### src/rtl/cla_pkg.sv
// Shared definitions for the CLA adder family: sequencer states, nibble width
// and the nibble-count helper used to size the serial adder.
package cla_pkg;

  localparam int NIBBLE_W = 4;

  typedef enum logic [1:0] {
    IDLE = 2'd0,
    RUN  = 2'd1,
    DONE = 2'd2
  } state_t;

  function automatic int nib_count(input int width);
    return width / NIBBLE_W;
  endfunction

endpackage

### src/rtl/cla_logic_4bit.sv
// 4-bit carry-lookahead slice: turns per-bit generate/propagate terms and a
// carry-in into the carry entering each bit plus the slice carry-out.
module cla_logic_4bit (
  input  logic [3:0] p_i,
  input  logic [3:0] g_i,
  input  logic       cin_i,
  output logic [3:0] carry_o,
  output logic       cout_o
);

  // carry_o[k] is the carry into bit k; carry_o[0] is the slice carry-in.
  assign carry_o[0] = cin_i;
  assign carry_o[1] = g_i[0] | (p_i[0] & cin_i);
  assign carry_o[2] = g_i[1] | (p_i[1] & g_i[0]) | (p_i[1] & p_i[0] & cin_i);
  assign carry_o[3] = g_i[2] | (p_i[2] & g_i[1]) | (p_i[2] & p_i[1] & g_i[0])
                    | (p_i[2] & p_i[1] & p_i[0] & cin_i);
  assign cout_o     = g_i[3] | (p_i[3] & g_i[2]) | (p_i[3] & p_i[2] & g_i[1])
                    | (p_i[3] & p_i[2] & p_i[1] & g_i[0])
                    | (p_i[3] & p_i[2] & p_i[1] & p_i[0] & cin_i);

endmodule

### src/rtl/cla_serial_adder_seq.sv
// Nibble-serial adder sharing one cla_logic_4bit slice, LSB nibble first.
// Optional signed-overflow flag and ovf_o port under `SERIAL_ADD_OVF_EN.
module cla_serial_adder_seq
  import cla_pkg::*;
#(
  parameter int WIDTH = 32
) (
  input  logic             clk_i,
  input  logic             rst_i,
  input  logic             valid_i,
  output logic             ready_o,
  input  logic [WIDTH-1:0] a_i,
  input  logic [WIDTH-1:0] b_i,
  input  logic             cin_i,
  output logic             valid_o,
  input  logic             ready_i,
  output logic [WIDTH-1:0] sum_o,
  output logic             cout_o,
  output logic             busy_o,
  output state_t           state_o
`ifdef SERIAL_ADD_OVF_EN
  ,
  output logic             ovf_o
`endif
);

  localparam int NIB   = nib_count(WIDTH);
  localparam int CNT_W = (NIB > 1) ? $clog2(NIB) : 1;

  if ((WIDTH % NIBBLE_W) != 0 || WIDTH < NIBBLE_W) begin : g_bad_width
    $error("cla_serial_adder_seq: WIDTH must be a multiple of 4 and >= 4");
  end

  state_t           state, state_nxt;
  logic [CNT_W-1:0] cnt;
  logic [WIDTH-1:0] a_q, b_q, sum_q;
  logic             carry_q;
  logic             last_nib;
  logic [3:0]       a_nib, b_nib, p_nib, g_nib, slice_carry, sum_nib;
  logic             slice_cout;

  // Handshakes: a transfer happens on a rising edge where valid and ready are
  // both high; ready_o/valid_o come from state alone so neither depends
  // combinationally on the partner's valid_i/ready_i.
  assign ready_o = (state == IDLE);
  assign valid_o = (state == DONE);
  assign busy_o  = (state == RUN);
  assign state_o = state;
  assign sum_o   = sum_q;
  assign cout_o  = carry_q;

  assign last_nib = (cnt == CNT_W'(NIB - 1));
  assign a_nib    = a_q[{cnt, 2'b00} +: NIBBLE_W];
  assign b_nib    = b_q[{cnt, 2'b00} +: NIBBLE_W];
  assign p_nib    = a_nib ^ b_nib;
  assign g_nib    = a_nib & b_nib;
  assign sum_nib  = p_nib ^ {slice_carry[3:1], carry_q};

  cla_logic_4bit u_slice (
    .p_i     (p_nib),
    .g_i     (g_nib),
    .cin_i   (carry_q),
    .carry_o (slice_carry),
    .cout_o  (slice_cout)
  );

  always_comb begin
    state_nxt = state;
    case (state)
      IDLE:    if (valid_i)  state_nxt = RUN;
      RUN:     if (last_nib) state_nxt = DONE;
      DONE:    if (ready_i)  state_nxt = IDLE;
      default: state_nxt = IDLE;
    endcase
  end

  always_ff @(posedge clk_i) begin
    if (rst_i) begin
      state   <= IDLE;
      cnt     <= '0;
      a_q     <= '0;
      b_q     <= '0;
      sum_q   <= '0;
      carry_q <= 1'b0;
    end else begin
      state <= state_nxt;
      case (state)
        IDLE: begin
          if (valid_i) begin
            a_q     <= a_i;
            b_q     <= b_i;
            carry_q <= cin_i;
            cnt     <= '0;
            sum_q   <= '0;
          end
        end
        RUN: begin
          sum_q[{cnt, 2'b00} +: NIBBLE_W] <= sum_nib;
          carry_q <= slice_cout;
          cnt     <= cnt + 1'b1;
        end
        default: ;
      endcase
    end
  end

`ifdef SERIAL_ADD_OVF_EN
  logic ovf_q;
  assign ovf_o = ovf_q;

  // Signed overflow: carry into the MSB differs from the carry out of it.
  always_ff @(posedge clk_i) begin
    if (rst_i) begin
      ovf_q <= 1'b0;
    end else if (state == IDLE && valid_i) begin
      ovf_q <= 1'b0;
    end else if (state == RUN && last_nib) begin
      ovf_q <= slice_carry[3] ^ slice_cout;
    end
  end
`endif

endmodule

### config.mk
export PLATFORM = ihp-sg13g2
export DESIGN_NAME = cla_serial_adder_seq
export DESIGN_NICKNAME = d
export VERILOG_FILES = /design/src/rtl/cla_pkg.sv /design/src/rtl/cla_logic_4bit.sv /design/src/rtl/cla_serial_adder_seq.sv
export SDC_FILE = /design/constraint.sdc
export NUM_CORES = 1
export LEC_CHECK = 0
export BUFFER_PORTS_ARGS = -buffer_cell sg13g2_buf_4
export CORE_ASPECT_RATIO = 1.25
export CORE_MARGIN = 20
export CORE_UTILIZATION = 45
export CTS_CLUSTER_DIAMETER = 100
export CTS_CLUSTER_SIZE = 8
export DETAILED_ROUTE_END_ITERATION = 8
export PLACE_DENSITY = 0.72
export SLEW_MARGIN = 25
export SYNTH_ARGS = -nofsm -noshare
export SYNTH_HDL_FRONTEND = slang
export SYNTH_SLANG_ARGS = --single-unit
### constraint.sdc
create_clock -name clk_i -period 1.9 [get_ports clk_i]
set_clock_uncertainty 0.15 [all_clocks]
set_input_delay 0.095 -clock clk_i [delete_from_list [all_inputs] [get_ports clk_i]]
set_output_delay 0.095 -clock clk_i [all_outputs]
set_load 0.05 [all_outputs]
### ihp-sg13g2_excerpts/config.mk
# From ihp-sg13g2/config.mk (excerpt)
# The design's config.mk overrides what is set with ?=.
export DONT_USE_CELLS += \
sg13g2_lgcp_1 \
sg13g2_sighold \
sg13g2_slgcp_1 \
sg13g2_dfrbp_2
export IO_PLACER_V ?= Metal2
export IO_PLACER_H ?= Metal3
export MIN_ROUTING_LAYER    ?= Metal2
export MAX_ROUTING_LAYER    ?= Metal5
### ihp-sg13g2_excerpts/tech.lef
# From ihp-sg13g2/lef/sg13g2_tech.lef (excerpt)
LAYER Metal1
  TYPE ROUTING ;
  DIRECTION HORIZONTAL ;
  PITCH 0.42 ;
  WIDTH 0.16 ;
END Metal1
LAYER Metal2
  TYPE ROUTING ;
  DIRECTION VERTICAL ;
  PITCH 0.48 ;
  WIDTH 0.20 ;
END Metal2
LAYER Metal3
  TYPE ROUTING ;
  DIRECTION HORIZONTAL ;
  PITCH 0.42 ;
  WIDTH 0.20 ;
END Metal3
LAYER Metal4
  TYPE ROUTING ;
  DIRECTION VERTICAL ;
  PITCH 0.48 ;
  WIDTH 0.20 ;
END Metal4
LAYER Metal5
  TYPE ROUTING ;
  DIRECTION HORIZONTAL ;
  PITCH 0.42 ;
  WIDTH 0.20 ;
END Metal5
# From ihp-sg13g2/lef/sg13g2_stdcell.lef (excerpt)
SITE CoreSite
  CLASS CORE ;
  SIZE 0.48 BY 3.78 ;
END CoreSite
### ihp-sg13g2_excerpts/setRC.tcl
# From ihp-sg13g2/setRC.tcl (excerpt)
# Resistance in kohm and capacitance in pF, per um of wire. Final timing uses extracted values instead.
set_layer_rc -layer Metal2 -resistance 2.53519E-03 -capacitance 1.69121E-04
set_layer_rc -layer Metal3 -resistance 1.54329E-03 -capacitance 1.82832E-04
set_layer_rc -layer Metal4 -resistance 6.31424E-04 -capacitance 1.66454E-04
set_layer_rc -layer Metal5 -resistance 6.84051E-04 -capacitance 8.57431E-05
set_wire_rc -signal -resistance 2.07259E-03 -capacitance 1.73072E-04
set_wire_rc -clock -resistance 2.48603E-03 -capacitance 1.44812E-04
### ihp-sg13g2_excerpts/cells.lib
/* Parts of the Liberty data used for synthesis and timing (excerpt, values as in the source). It
   holds, for a selection of cell families, the type with the most total area after synthesis (run
   1). Some cells of the worst setup path after layout (run 1) are included. Delay tables are given
   for some arcs of that path, cut to the rows and columns near its slews and loads. Of an arc's
   conditions, only those that set its delay on the path are kept. Further tables are examples, with
   their first few index points only. Everything else is left out. */
/* ihp-sg13g2/lib/sg13g2_stdcell_typ_1p20V_25C.lib */
library (sg13g2_stdcell_typ_1p20V_25C) {
  delay_model : table_lookup;
  capacitive_load_unit (1,pf);
  leakage_power_unit : "1pW";
  time_unit : "1ns";
  voltage_unit : "1V";
  nom_temperature : 25;
  nom_voltage : 1.2;
  operating_conditions (sg13g2_stdcell_typ_1p20V_25C) {
    process : 1;
    temperature : 25;
    voltage : 1.2;
  }
  power_lut_template (POWER_7x7ds1) {
    variable_1 : input_transition_time;
    variable_2 : total_output_net_capacitance;
  }
  lu_table_template (TIMING_DELAY_7x7ds1) {
    variable_1 : input_net_transition;
    variable_2 : total_output_net_capacitance;
  }
  power_lut_template (passive_POWER_7x1ds1) {
    variable_1 : input_transition_time;
  }
  cell (sg13g2_a21oi_1) {
    area : 9.072;
    cell_leakage_power : 114.477;
    pin (Y) {
      direction : "output";
      function : "!((A1*A2)+B1)";
      max_capacitance : 0.3;
    }
    pin (A1) {
      direction : "input";
      capacitance : 0.00301392;
      rise_capacitance : 0.00298592;
      fall_capacitance : 0.00304192;
    }
    pin (A2) {
      direction : "input";
      capacitance : 0.00304949;
      rise_capacitance : 0.00309582;
      fall_capacitance : 0.00300316;
    }
    pin (B1) {
      direction : "input";
      capacitance : 0.00287829;
      rise_capacitance : 0.0029488;
      fall_capacitance : 0.00280779;
    }
  }
  cell (sg13g2_dfrbpq_1) {
    area : 48.9888;
    cell_leakage_power : 510.516;
    pin (Q) {
      direction : "output";
      function : "IQ";
      max_capacitance : 0.3;
      timing () {
        related_pin : "CLK";
        timing_sense : non_unate;
        timing_type : rising_edge;
        cell_rise (TIMING_DELAY_7x7ds1) {
          index_1 ("0.0186, 0.0966");
          index_2 ("0.001, 0.0234, 0.039");
          values ( \
            "0.156312, 0.221556, 0.264872", \
            "0.193883, 0.259702, 0.303134" \
          );
        }
      }
    }
    pin (CLK) {
      direction : "input";
      capacitance : 0.00276968;
      rise_capacitance : 0.00296935;
      fall_capacitance : 0.00253673;
      internal_power () {
        rise_power (passive_POWER_7x1ds1) {
          index_1 ("0.0186, 0.0966");
          values ( \
            "0.0110468, 0.0106605" \
          );
        }
      }
    }
    pin (D) {
      direction : "input";
      capacitance : 0.00141962;
      rise_capacitance : 0.00140953;
      fall_capacitance : 0.00142972;
    }
    pin (RESET_B) {
      direction : "input";
      capacitance : 0.00508666;
      rise_capacitance : 0.00509659;
      fall_capacitance : 0.00507838;
    }
    ff (IQ,IQN) {
      clear : "RESET_B'";
      clocked_on : "CLK";
      next_state : "D";
    }
  }
  cell (sg13g2_mux4_1) {
    area : 38.1024;
    cell_leakage_power : 464.975;
    pin (X) {
      direction : "output";
      function : "(A0*(!S0*!S1))+(A1*(S0*!S1))+(A2*(!S0*S1))+(A3*(S0*S1))";
      max_capacitance : 0.3;
      timing () {
        related_pin : "S0";
        timing_sense : negative_unate;
        timing_type : combinational;
        when : "(A2 * !A3 * S1)";
        cell_fall (TIMING_DELAY_7x7ds1) {
          index_1 ("0.0966, 0.174");
          index_2 ("0.001, 0.0234, 0.039");
          values ( \
            "0.234428, 0.315231, 0.355565", \
            "0.259685, 0.3404, 0.380296" \
          );
        }
      }
    }
    pin (A0) {
      direction : "input";
      capacitance : 0.0027824;
      rise_capacitance : 0.00282588;
      fall_capacitance : 0.00273892;
    }
    pin (A1) {
      direction : "input";
      capacitance : 0.00275974;
      rise_capacitance : 0.00280055;
      fall_capacitance : 0.00271894;
    }
    pin (A2) {
      direction : "input";
      capacitance : 0.00278105;
      rise_capacitance : 0.0028228;
      fall_capacitance : 0.0027393;
    }
    pin (A3) {
      direction : "input";
      capacitance : 0.00284281;
      rise_capacitance : 0.00288339;
      fall_capacitance : 0.00280222;
    }
    pin (S0) {
      direction : "input";
      capacitance : 0.00824878;
      rise_capacitance : 0.00983066;
      fall_capacitance : 0.0066669;
    }
    pin (S1) {
      direction : "input";
      capacitance : 0.00501805;
      rise_capacitance : 0.0050733;
      fall_capacitance : 0.0049628;
    }
  }
  cell (sg13g2_nand2_1) {
    area : 7.2576;
    cell_leakage_power : 81.2456;
    pin (Y) {
      direction : "output";
      function : "!(A*B)";
      max_capacitance : 0.3;
      internal_power () {
        related_pin : "B";
        rise_power (POWER_7x7ds1) {
          index_1 ("0.0186, 0.0966");
          index_2 ("0.001, 0.0234, 0.039");
          values ( \
            "0.00191815, 0.00206323, 0.00203896", \
            "0.00176814, 0.00192937, 0.00193448" \
          );
        }
      }
    }
    pin (A) {
      direction : "input";
      capacitance : 0.00288593;
      rise_capacitance : 0.00292764;
      fall_capacitance : 0.00284422;
    }
    pin (B) {
      direction : "input";
      capacitance : 0.00297812;
      rise_capacitance : 0.00309603;
      fall_capacitance : 0.0028602;
    }
  }
  cell (sg13g2_nand3_1) {
    area : 9.072;
    pin (Y) {
      direction : "output";
      function : "!(A*B*C)";
      max_capacitance : 0.3;
      timing () {
        related_pin : "B";
        timing_sense : negative_unate;
        timing_type : combinational;
        cell_fall (TIMING_DELAY_7x7ds1) {
          index_1 ("0.0966, 0.174, 0.3294");
          index_2 ("0.001, 0.0234");
          values ( \
            "0.0793009, 0.223065", \
            "0.0964369, 0.254611", \
            "0.119542, 0.308527" \
          );
        }
      }
    }
    pin (A) {
      direction : "input";
      capacitance : 0.00287977;
      rise_capacitance : 0.00291574;
      fall_capacitance : 0.0028438;
    }
    pin (B) {
      direction : "input";
      capacitance : 0.00300949;
      rise_capacitance : 0.00311491;
      fall_capacitance : 0.00290407;
    }
    pin (C) {
      direction : "input";
      capacitance : 0.00297917;
      rise_capacitance : 0.00310025;
      fall_capacitance : 0.00285809;
    }
  }
  cell (sg13g2_nor2_1) {
    area : 7.2576;
    pin (Y) {
      direction : "output";
      function : "!(A+B)";
      max_capacitance : 0.3;
      timing () {
        related_pin : "B";
        timing_sense : negative_unate;
        timing_type : combinational;
        cell_fall (TIMING_DELAY_7x7ds1) {
          index_1 ("0.0186, 0.0966");
          index_2 ("0.001, 0.0234");
          values ( \
            "0.0219387, 0.0737406", \
            "0.0431965, 0.119781" \
          );
        }
      }
    }
    pin (A) {
      direction : "input";
      capacitance : 0.00304068;
      rise_capacitance : 0.00301218;
      fall_capacitance : 0.00306918;
    }
    pin (B) {
      direction : "input";
      capacitance : 0.00291906;
      rise_capacitance : 0.00299277;
      fall_capacitance : 0.00284534;
    }
  }
}
# Cells and area after synthesis (run 1), for the excerpt's cell types
[synth_cell_usage]
columns = ["lib_cell", "n", "total_area_um2"]
rows = [
  ["dfrbpq_1", 102, 4996.9],
  ["nand2_1", 148, 1074.1],
  ["a21oi_1", 72, 653.2],
  ["mux4_1", 14, 533.4],
  ["nand3_1", 40, 362.9],
  ["nor2_1", 23, 166.9],
  ["other types (28)", 194, 2139.1],
  ["all cells", 593, 9926.5],
]

# Cell delays on the worst setup path of the routed design (run 1)
# Loads are pin plus wire capacitance. Wire resistance can move a delay away from a plain table lookup.
[layout_path_start]
path_type = "register -> register"
launch_clock_arrival_ns = 0.2928
[layout_path_arcs]
columns = ["lib_cell", "arc", "edges", "input_wire_delay_ns", "input_slew_ns", "fanout", "output_load_pF", "arc_delay_ns"]
rows = [
  ["dfrbpq_1", "CLK -> Q", "rise -> rise", 0.0000, 0.0294, 4, 0.0210, 0.2196],
  ["buf_2", "A -> X", "rise -> rise", 0.0001, 0.0922, 5, 0.0491, 0.1650],
  ["mux4_1", "S0 -> X", "rise -> fall", 0.0015, 0.1069, 1, 0.0109, 0.2732],
  ["mux2_2", "A1 -> X", "fall -> fall", 0.0003, 0.0615, 4, 0.0259, 0.1832],
  ["nor2_1", "B -> Y", "fall -> rise", 0.0006, 0.0713, 2, 0.0088, 0.0998],
  ["nor2_1", "B -> Y", "rise -> fall", 0.0001, 0.0946, 2, 0.0111, 0.0768],
  ["a21o_1", "B1 -> X", "fall -> fall", 0.0001, 0.0543, 2, 0.0077, 0.1244],
  ["buf_1", "A -> X", "fall -> fall", 0.0000, 0.0401, 8, 0.0395, 0.1528],
  ["o21ai_1", "A2 -> Y", "fall -> rise", 0.0010, 0.1274, 1, 0.0050, 0.1260],
  ["nand3_1", "B -> Y", "rise -> fall", 0.0001, 0.0978, 1, 0.0037, 0.0971],
]
[layout_path_end]
t_arrival_ns = 1.8146
required_time_ns = 1.9173
setup_slack_ns = 0.1028

==> flow_metrics.tcl, run 1 <==
set metrics [dict create \
    status "finished with violations" \
    violations "max-fanout violations" \
    cts_tree "built" \
    regArea_um2 5000 \
    core_area_um2 21500 \
    r2r_setup_slack_ns 0.10 \
    antenna_found_initial 0 \
    synth-simple-area-share_pct 24.0 \
    cap_violations 0 \
    syn_area_per_cell_um2 16.7 \
    power.density_nw_per_um2 390 \
    routed_wl_mm 22.8 \
    min_from "cin_i" \
    cp.depth 9 \
    setup_viol 0 \
    cp.arrival_ns 1.81 \
    hold_viol_final 0 \
    ys.flop_type "dfrbpq_1" \
    io_pins 107 \
    synth.area.top_cells "dfrbpq_1, nand2_1, a21oi_1" \
    crit_family "multiplexers" \
    diodes 0 \
    reg2regPathDepth 9 \
    drt_pre_antenna_iters 4 \
    cp_slowest_stage_delay_ns 0.27 \
    hold_path_class "input pin to register" \
    path_class "register to register" \
    multiInputGateArea_um2 4240 \
    drive_above_1_share_pct 17.1 \
    clk_path_buf_depth 2 \
    fillers 1034 \
    r2r-start "cnt[0]" \
    syn_area_um2 9930 \
    layout_min_cycle_time_ns 1.80 \
    tightest_slew_ns 0.563 \
    num_vias 5203 \
    globalRouteTotalUtil_pct 8.84 \
    pwr-share-comb_pct 10.2 \
    synthCells 593 \
    nets 980 \
    fmax_ghz 0.556 \
    htree_levels 4 \
    ant_nets 0 \
    stdcell_area_um2 14100 \
    ir_drop_mv 8.21 \
    hpwl_mm 17.1 \
    n_tap_cell 0 \
    synthMuxAreaShare_pct 7.27 \
    grt-ovfl-total 0 \
    clockRootBuffer "buf_8" \
    cp_max_fo 8 \
    cp_num_buf_inv 2 \
    drv_fanout 1 \
    start_kind "register" \
    yosys.area.top_type "dfrbpq_1" \
    max_slew_margin_pct 77.5 \
    grt_pass1_vias 5378 \
    die_w_um 173 \
    p_clk_share_pct 34.6 \
    cp_common_cell "nor2_1" \
    io_buffers 106 \
    drc 0 \
    p_leak_nw 573 \
    switchingPower_w 0.000939 \
    die_area_um2 35600 \
    yosysSeqAreaShare_pct 50.3 \
    cp-end-kind "register" \
    drv_slew 0 \
    synth-seq-cells 102 \
    cts_num_sinks 102 \
    synth_common_cells "nand2_1, dfrbpq_1, a21oi_1, nand3_1, buf_1" \
    p_sw_share_pct 17.0 \
    hold_path_end "cout_o" \
    wire_per_inst_um 24.8 \
    cts_buffers 17 \
    crit_required_ns 1.92 \
    rsz0062_at_grt "no" \
    drt_iter0_markers 278 \
    min_path_cells 5 \
    post_dp_cell_area_um2 12200 \
    gp_congestion 0.543 \
    clk_pin_slew_ns 0.03 \
    synth_compound_area_share_pct 10.7 \
    synth_comb_area_leader "simple AND/OR/NAND/NOR gates" \
    grt_max_degree 17 \
    vias_per_cell 5.66 \
    ys_types 34 \
    slowest_stage "mux4_1" \
    synthXorXnorAreaFrac_pct 0.731 \
    yosys.area.top_type_share_pct 50.3 \
    yosysMostFrequentCell "nand2_1" \
    area_growth_pct 42.3 \
    synth-warning-count 1 \
    p_int_w 0.00457 \
    fin_crit_sh_pct 94.6 \
    start_util_pct 46.1 \
    reg2reg_to "sum_o[19]" \
    grt_pass1_wl_mm 35.8 \
    die_y_um 206 \
    final_util_pct 65.6 \
    crit_path_cell_trace "buf_2 -> mux4_1 -> mux2_2 -> nor2_1 -> nor2_1 -> a21o_1 -> buf_1 -> o21ai_1 -> nand3_1" \
    seqPwrFrac_pct 55.1 \
    clock_latency_ns 0.31 \
    rows 43 \
]
[worst max path at each step]
stage / start / endpoint / slack, ns
floorplan: state_o[0] / sum_o[31] / 0.16
global placement: cnt[0] / sum_o[5] / 0.05
detailed placement: cnt[0] / sum_o[17] / -0.008
CTS: cnt[0] / sum_o[19] / 0.01
global route: cnt[2] / sum_o[19] / 0.003
finish: cnt[0] / sum_o[19] / 0.10
[per-stage QoR]
step	TNS, ns	std cells	power, W	hold WS, ns	setup slack [ns]
after floorplan	0	694	0.00335	0.0508	0.163
after global placement	0	820	0.00351	0.114	0.0529
after detailed placement	-0.00963	820	0.00352	0.118	-0.00805
after CTS	0	917	0.00552	0.0163	0.0137
after global routing	0	919	0.00568	0.0499	0.00269
final	0	919	0.00551	0.0121	0.103
[cells by family (layout without fill, tap and decap cells)]
| family | Yosys count | in the layout |
|---|---|---|
| simple gates | 286 | 286 |
| compound gates | 113 | 113 |
| flops | 102 | 102 |
| buf+inv | 62 | 287 |
| mux | 24 | 24 |
| xor+xnor | 5 | 5 |
| other cells | 1 | 102 |
[worst reg2reg max path: stages, from the launching register on]
cell	delay (ns)
dfrbpq_1	0.22
buf_2	0.17
mux4_1	0.27
mux2_2	0.18
nor2_1	0.10
nor2_1	0.08
a21o_1	0.12
buf_1	0.15
o21ai_1	0.13
nand3_1	0.10
[what timing repair did]
item                                   in CTS  in global routing
setup endpoints to repair                   2                 22
setup buffers                               2                  2
resized for setup                           0                  3
pin swaps                                   1                  1
endpoints found under the hold margin      71                  0
hold buffers                               68                  0
[cell type report]
cell class                 instances  share of cell area [%]
clock buffer                      17                    5.31
clock inverter                    10                   0.385
timing repair buffer             250                    23.3
multi-input combinational        428                    30.0
sequential                       102                    35.4
inverter                          10                   0.411
tie                              102                    5.24
[power by group through the flow]
| stage | clock (W) | combinational (W) | sequential [W] |
|---|---|---|---|
| global route | 0.00202 | 0.000613 | 0.00304 |
| finish | 0.00191 | 0.000563 | 0.00304 |
| CTS | 0.00194 | 0.000541 | 0.00304 |
| detailed placement | 0 | 0.000451 | 0.00307 |
| global placement | 0 | 0.000442 | 0.00306 |
| floorplan | 0 | 0.000285 | 0.00307 |
[registers in the layout (all words and copies together) (netlist names)]
signal and count:
a_q 32, b_q 32, cnt 3, cout_o 1, state_o 2, sum_o 32
[cell usage in the layout, fill, tap and decap left out, types with 12 or more instances in the layout]
cell type,count
nor2_1,22
buf_16,16
nand4_1,29
o21ai_1,31
inv_1,18
dlygate4sd3_1,68
dfrbpq_1,102
nor3_1,14
a21oi_1,72
buf_1,62
nand3_1,40
mux4_1,14
nand2_1,148
and2_1,12
buf_4,106
tiehi,102
[metal layers]
layer	vias to the layer above	track usage (%)	wire [µm]
Metal4	6	0.453	1310
Metal2	2319	24.0	12300
Metal5	-	0	31
Metal3	195	12.5	9090
Metal1	2683	-	-
Note: power is estimated with default switching activity, not from simulation.
==> run 2, diff against run 1 <==
Settings changed: CELL_PAD_IN_SITES_DETAIL_PLACEMENT set to 1, CELL_PAD_IN_SITES_GLOBAL_PLACEMENT set to 1, PLACE_DENSITY 0.72 to 0.87.
==> flow_metrics.tcl, run 2 (synthesis results as in run 1) <==
set metrics [dict create \
    globalRouteTotalUtil_pct 12.0 \
    reg2regPathDepth 11 \
    routed_wl_mm 32.8 \
    setup_slack_ns 0.00238 \
    cp.arrival_ns 1.92 \
    fin_crit_sh_pct 99.9 \
    clk_pin_slew_ns 0.03 \
    wire_per_inst_um 35.2 \
    r2r_setup_slack_ns 0.002 \
    drt_iter0_markers 425 \
    core_area_um2 21500 \
    drc 0 \
    clockRootBuffer "buf_8" \
    hold_path_class "register to register" \
    drv_slew 0 \
    hpwl_mm 19.2 \
    min_from "sum_o[25]" \
    pre_cts_ws_ns 0.00434 \
    dpl.cell_count 819 \
    drv_fanout 1 \
    stdcell_count 930 \
    nets 991 \
    final_common_cell "nand2_1" \
    layout_common_cells "nand2_1, buf_4, dfrbpq_1, tiehi, a21oi_1" \
    hold_viol_final 0 \
    violations "max-fanout violations" \
    clk_path_buf_depth 2 \
    finalPower_w 0.00568 \
    cp_max_fo 8 \
    fmax_ghz 0.527 \
    fillers 1358 \
    grt_pass1_wl_mm 47.1 \
    min_path_cells 2 \
    status "finished with violations" \
    n_tap_cell 0 \
    power.density_nw_per_um2 397 \
    cap_violations 0 \
    wirelength_metal2_mm 18.8 \
    wl_metal3_mm 11.6 \
    holdWs_ns 0.144 \
    reg2reg_to "sum_o[6]" \
    start_util_pct 46.1 \
    diodes 0 \
    cts_num_sinks 102 \
    drt_pre_antenna_iters 5 \
    clock_latency_ns 0.31 \
    grt-ovfl-total 0 \
    num_vias 5969 \
    die_w_um 173 \
    io_pins 107 \
    rsz0062_at_grt "yes" \
    gp_congestion 0.547 \
    rows 43 \
    cts_tree "built" \
    hold_path_end "sum_o[25]" \
    cp-end-kind "register" \
    ant_nets 0 \
    layout_min_cycle_time_ns 1.90 \
    start_kind "register" \
    htree_levels 4 \
    die_area_um2 35600 \
    ir_drop_mv 5.50 \
    drive_above_1_share_pct 17.7 \
    io_buffers 106 \
    tightest_slew_ns 0.393 \
    grt_pass1_vias 5986 \
    p_leak_nw 459 \
    grt_max_degree 17 \
    die_y_um 206 \
    cts_buffers 17 \
    setup_viol 0 \
    area_growth_pct 44.3 \
    path_class "register to register" \
    max_slew_margin_pct 84.3 \
    wl_metal4_mm 2.40 \
    setup_tns_ns 0 \
    vias_per_cell 6.42 \
    antenna_found_initial 0 \
    r2r-start "cnt[2]" \
    crit_required_ns 1.93 \
]
run 2: power breakdown:
part	total [W]	internal [W]	switching [W]
logic	0.000647	0.000307	0.000339
clock network	0.00198	0.00128	0.000707
registers	0.00305	0.00301	0.0000411
run 2: worst max path at each step:
stage	from	to	slack, ns	cells after the start
2_1_floorplan	state_o[0]	sum_o[31]	0.16	10
3_3_place_gp	cnt[0]	sum_o[5]	0.09	7
3_5_place_dp	cnt[0]	sum_o[15]	0.004	8
4_1_cts	cnt[0]	sum_o[0]	0.02	7
5_1_grt	cnt[0]	sum_o[22]	-0.11	10
6_report	cnt[2]	sum_o[6]	0.002	11
run 2: worst max-delay path, stage by stage (launching register included):
cell      delay [ns]
dfrbpq_1        0.22
buf_4           0.16
buf_1           0.12
nand2b_1        0.10
o21ai_1         0.06
o21ai_1         0.22
nand3_1         0.18
buf_4           0.14
a21oi_2         0.17
buf_1           0.12
o21ai_1         0.07
nand3_1         0.06
run 2: cell type report:
class	instances	area (µm²)	share of cell area, %
inverters	10	58.1	0.405
clock inverters	10	54.4	0.380
clock buffers	17	749	5.23
multi-input cells	428	4250	29.7
tie cells	102	740	5.17
repair buffers	261	3470	24.2
flip-flops and latches	102	5000	34.9
run 2: per-layer routing:
metal   vias up  GRT usage, %  share of wire, %
Metal1     2712             -                 -
Metal2     2986          35.5                57
Metal3      269          14.5                35
Metal4        2         0.880               7.3
Metal5        -             0             0.070
run 2: stage by stage:
step	util, %	cell area [µm²]
CTS	65.6	14100
global route	66.5	14300
floorplan	-	10700
detailed placement	56.5	12200
global placement	56.5	12200
finish	66.5	14300
run 2: repair_timing:
item,4_1_cts,5_1_grt
endpoints found under the hold margin,68,0
pin swaps,2,9
gates cloned,0,0
setup buffers,1,13
setup endpoints to repair,14,32
hold buffers,70,0
gates resized for setup,0,10
==> run 3, diff against run 2 <==
Settings changed: BUFFER_PORTS_ARGS -buffer_cell sg13g2_buf_4 to -buffer_cell sg13g2_buf_2.
==> flow_metrics.tcl, run 3 (synthesis results as in run 1) <==
set metrics [dict create \
    clk_pin_slew_ns 0.03 \
    ant_nets 0 \
    gp_congestion 0.550 \
    drc 0 \
    num_vias 5700 \
    fillers 1418 \
    core_area_um2 21500 \
    fin_crit_sh_pct 94.8 \
    clock_latency_ns 0.30 \
    layout_min_cycle_time_ns 1.80 \
    rows 43 \
    wire_per_inst_um 32.5 \
    cp_num_buf_inv 2 \
    hpwl_mm 19.4 \
    hold_viol_final 0 \
    area_growth_pct 36.3 \
    antenna_found_initial 0 \
    cap_violations 0 \
    start_kind "register" \
    cp_slowest_stage_delay_ns 0.25 \
    drt_pre_antenna_iters 4 \
    cts_buffers 17 \
    diodes 0 \
    drv_slew 0 \
    hold_path_class "register to register" \
    setup_tns_ns 0 \
    io_pins 107 \
    drive_above_1_share_pct 17.4 \
    power.density_nw_per_um2 412 \
    cts_tree "built" \
    start_util_pct 46.1 \
    regArea_um2 5000 \
    n_tap_cell 0 \
    status "finished with violations" \
    stdcell_area_um2 13500 \
    crit_family "multiplexers" \
    cp.arrival_ns 1.83 \
    die_area_um2 35600 \
    rsz0062_at_grt "yes" \
    die_y_um 206 \
    clk_path_buf_depth 2 \
    cp_common_cell "buf_8" \
    htree_levels 4 \
    drt_iter0_markers 386 \
    cts_num_sinks 102 \
    fmax_ghz 0.555 \
    crit_required_ns 1.93 \
    ir_drop_mv 7.25 \
    layout_common_cells "nand2_1, buf_2, dfrbpq_1, tiehi, a21oi_1" \
    routed_wl_mm 29.8 \
    final_common_cell "nand2_1" \
    io_buffers 106 \
    grt_pass1_wl_mm 44.7 \
    die_w_um 173 \
    vias_per_cell 6.23 \
    post_dp_cell_area_um2 11500 \
    nets 976 \
    grt_max_degree 17 \
    cp-end-kind "register" \
    globalRouteTotalUtil_pct 11.3 \
    setup_viol 0 \
    crit_path_cell_trace "buf_8 -> mux4_1 -> mux2_1 -> a22oi_1 -> buf_8 -> a21o_1 -> nand4_1 -> nand3_1" \
    grt-ovfl-total 0 \
    path_class "register to register" \
    final_util_pct 62.8 \
    stdcell_count 915 \
    tightest_slew_ns 0.306 \
    cp_max_fo 8 \
    max_slew_margin_pct 87.8 \
    dpl.cell_count 817 \
    slowest_stage "mux4_1" \
    clockRootBuffer "buf_8" \
    multiInputGateArea_um2 4240 \
    drv_fanout 1 \
    finalPower_w 0.00557 \
    violations "max-fanout violations" \
    grt_pass1_vias 5875 \
    p_leak_nw 489 \
]
## run 3: changes by cell type in the layout (fill, tap and decap cells not counted), sizes merged
| cell | change |
|---|---|
| buf | -13 |
| dlygate4sd3 | -2 |
## run 3: per-stage QoR
step | setup slack (ns) | hold slack [ns]
5_1_grt | -0.0127 | 0.160
3_5_place_dp | -0.0479 | 0.123
2_1_floorplan | 0.163 | 0.0508
6_report | 0.0986 | 0.145
3_3_place_gp | 0.0706 | 0.116
4_1_cts | 0.0120 | 0.148
## run 3: worst reg2reg max path, stage by stage, from the launching register on
cell and delay (ns):
dfrbpq_1 0.24, buf_8 0.13, mux4_1 0.25, mux2_1 0.17, a22oi_1 0.14, buf_8 0.12
a21o_1 0.21, nand4_1 0.18, nand3_1 0.08
## run 3: timing repair
action | in CTS | in global routing
endpoints found under the hold margin | 70 | 0
resized for setup | 1 | 7
endpoints found under the setup margin | 14 | 21
setup buffers | 2 | 1
pin swaps | 2 | 1
hold buffers | 68 | 0
## run 3: power by group
group	switching, W	total, W	internal (W)
clock network	0.000680	0.00196	0.00128
logic	0.000314	0.000567	0.000254
registers	0.0000378	0.00305	0.00301
total	0.00103	0.00557	0.00454
## run 3: routing by layer
metal / GRT usage (%) / wire, µm / vias up
Metal5: 0 / 4 / -
Metal2: 32.1 / 17100 / 2827
Metal3: 14.6 / 11100 / 196
Metal1: - / - / 2675
Metal4: 1.07 / 1590 / 2
## run 3: cell type report
class | count | share of cell area [%]
multi-input combinational | 428 | 31.4
inverter | 10 | 0.429
tie | 102 | 5.47
sequential | 102 | 36.9
timing repair buffer | 246 | 19.9
clock inverter | 10 | 0.402
clock buffer | 17 | 5.54
## run 3: final timing paths
| check | start | endpoint | slack (ns) | depth (start not counted) |
|---|---|---|---|---|
| setup / recovery | cnt[0] | sum_o[2] | 0.1 | 8 |
| hold reg to reg | sum_o[29] | sum_o[29] | 0.14 | 2 |
| setup reg to reg | cnt[0] | sum_o[2] | 0.1 | 8 |
| hold / removal | sum_o[29] | sum_o[29] | 0.14 | 2 |
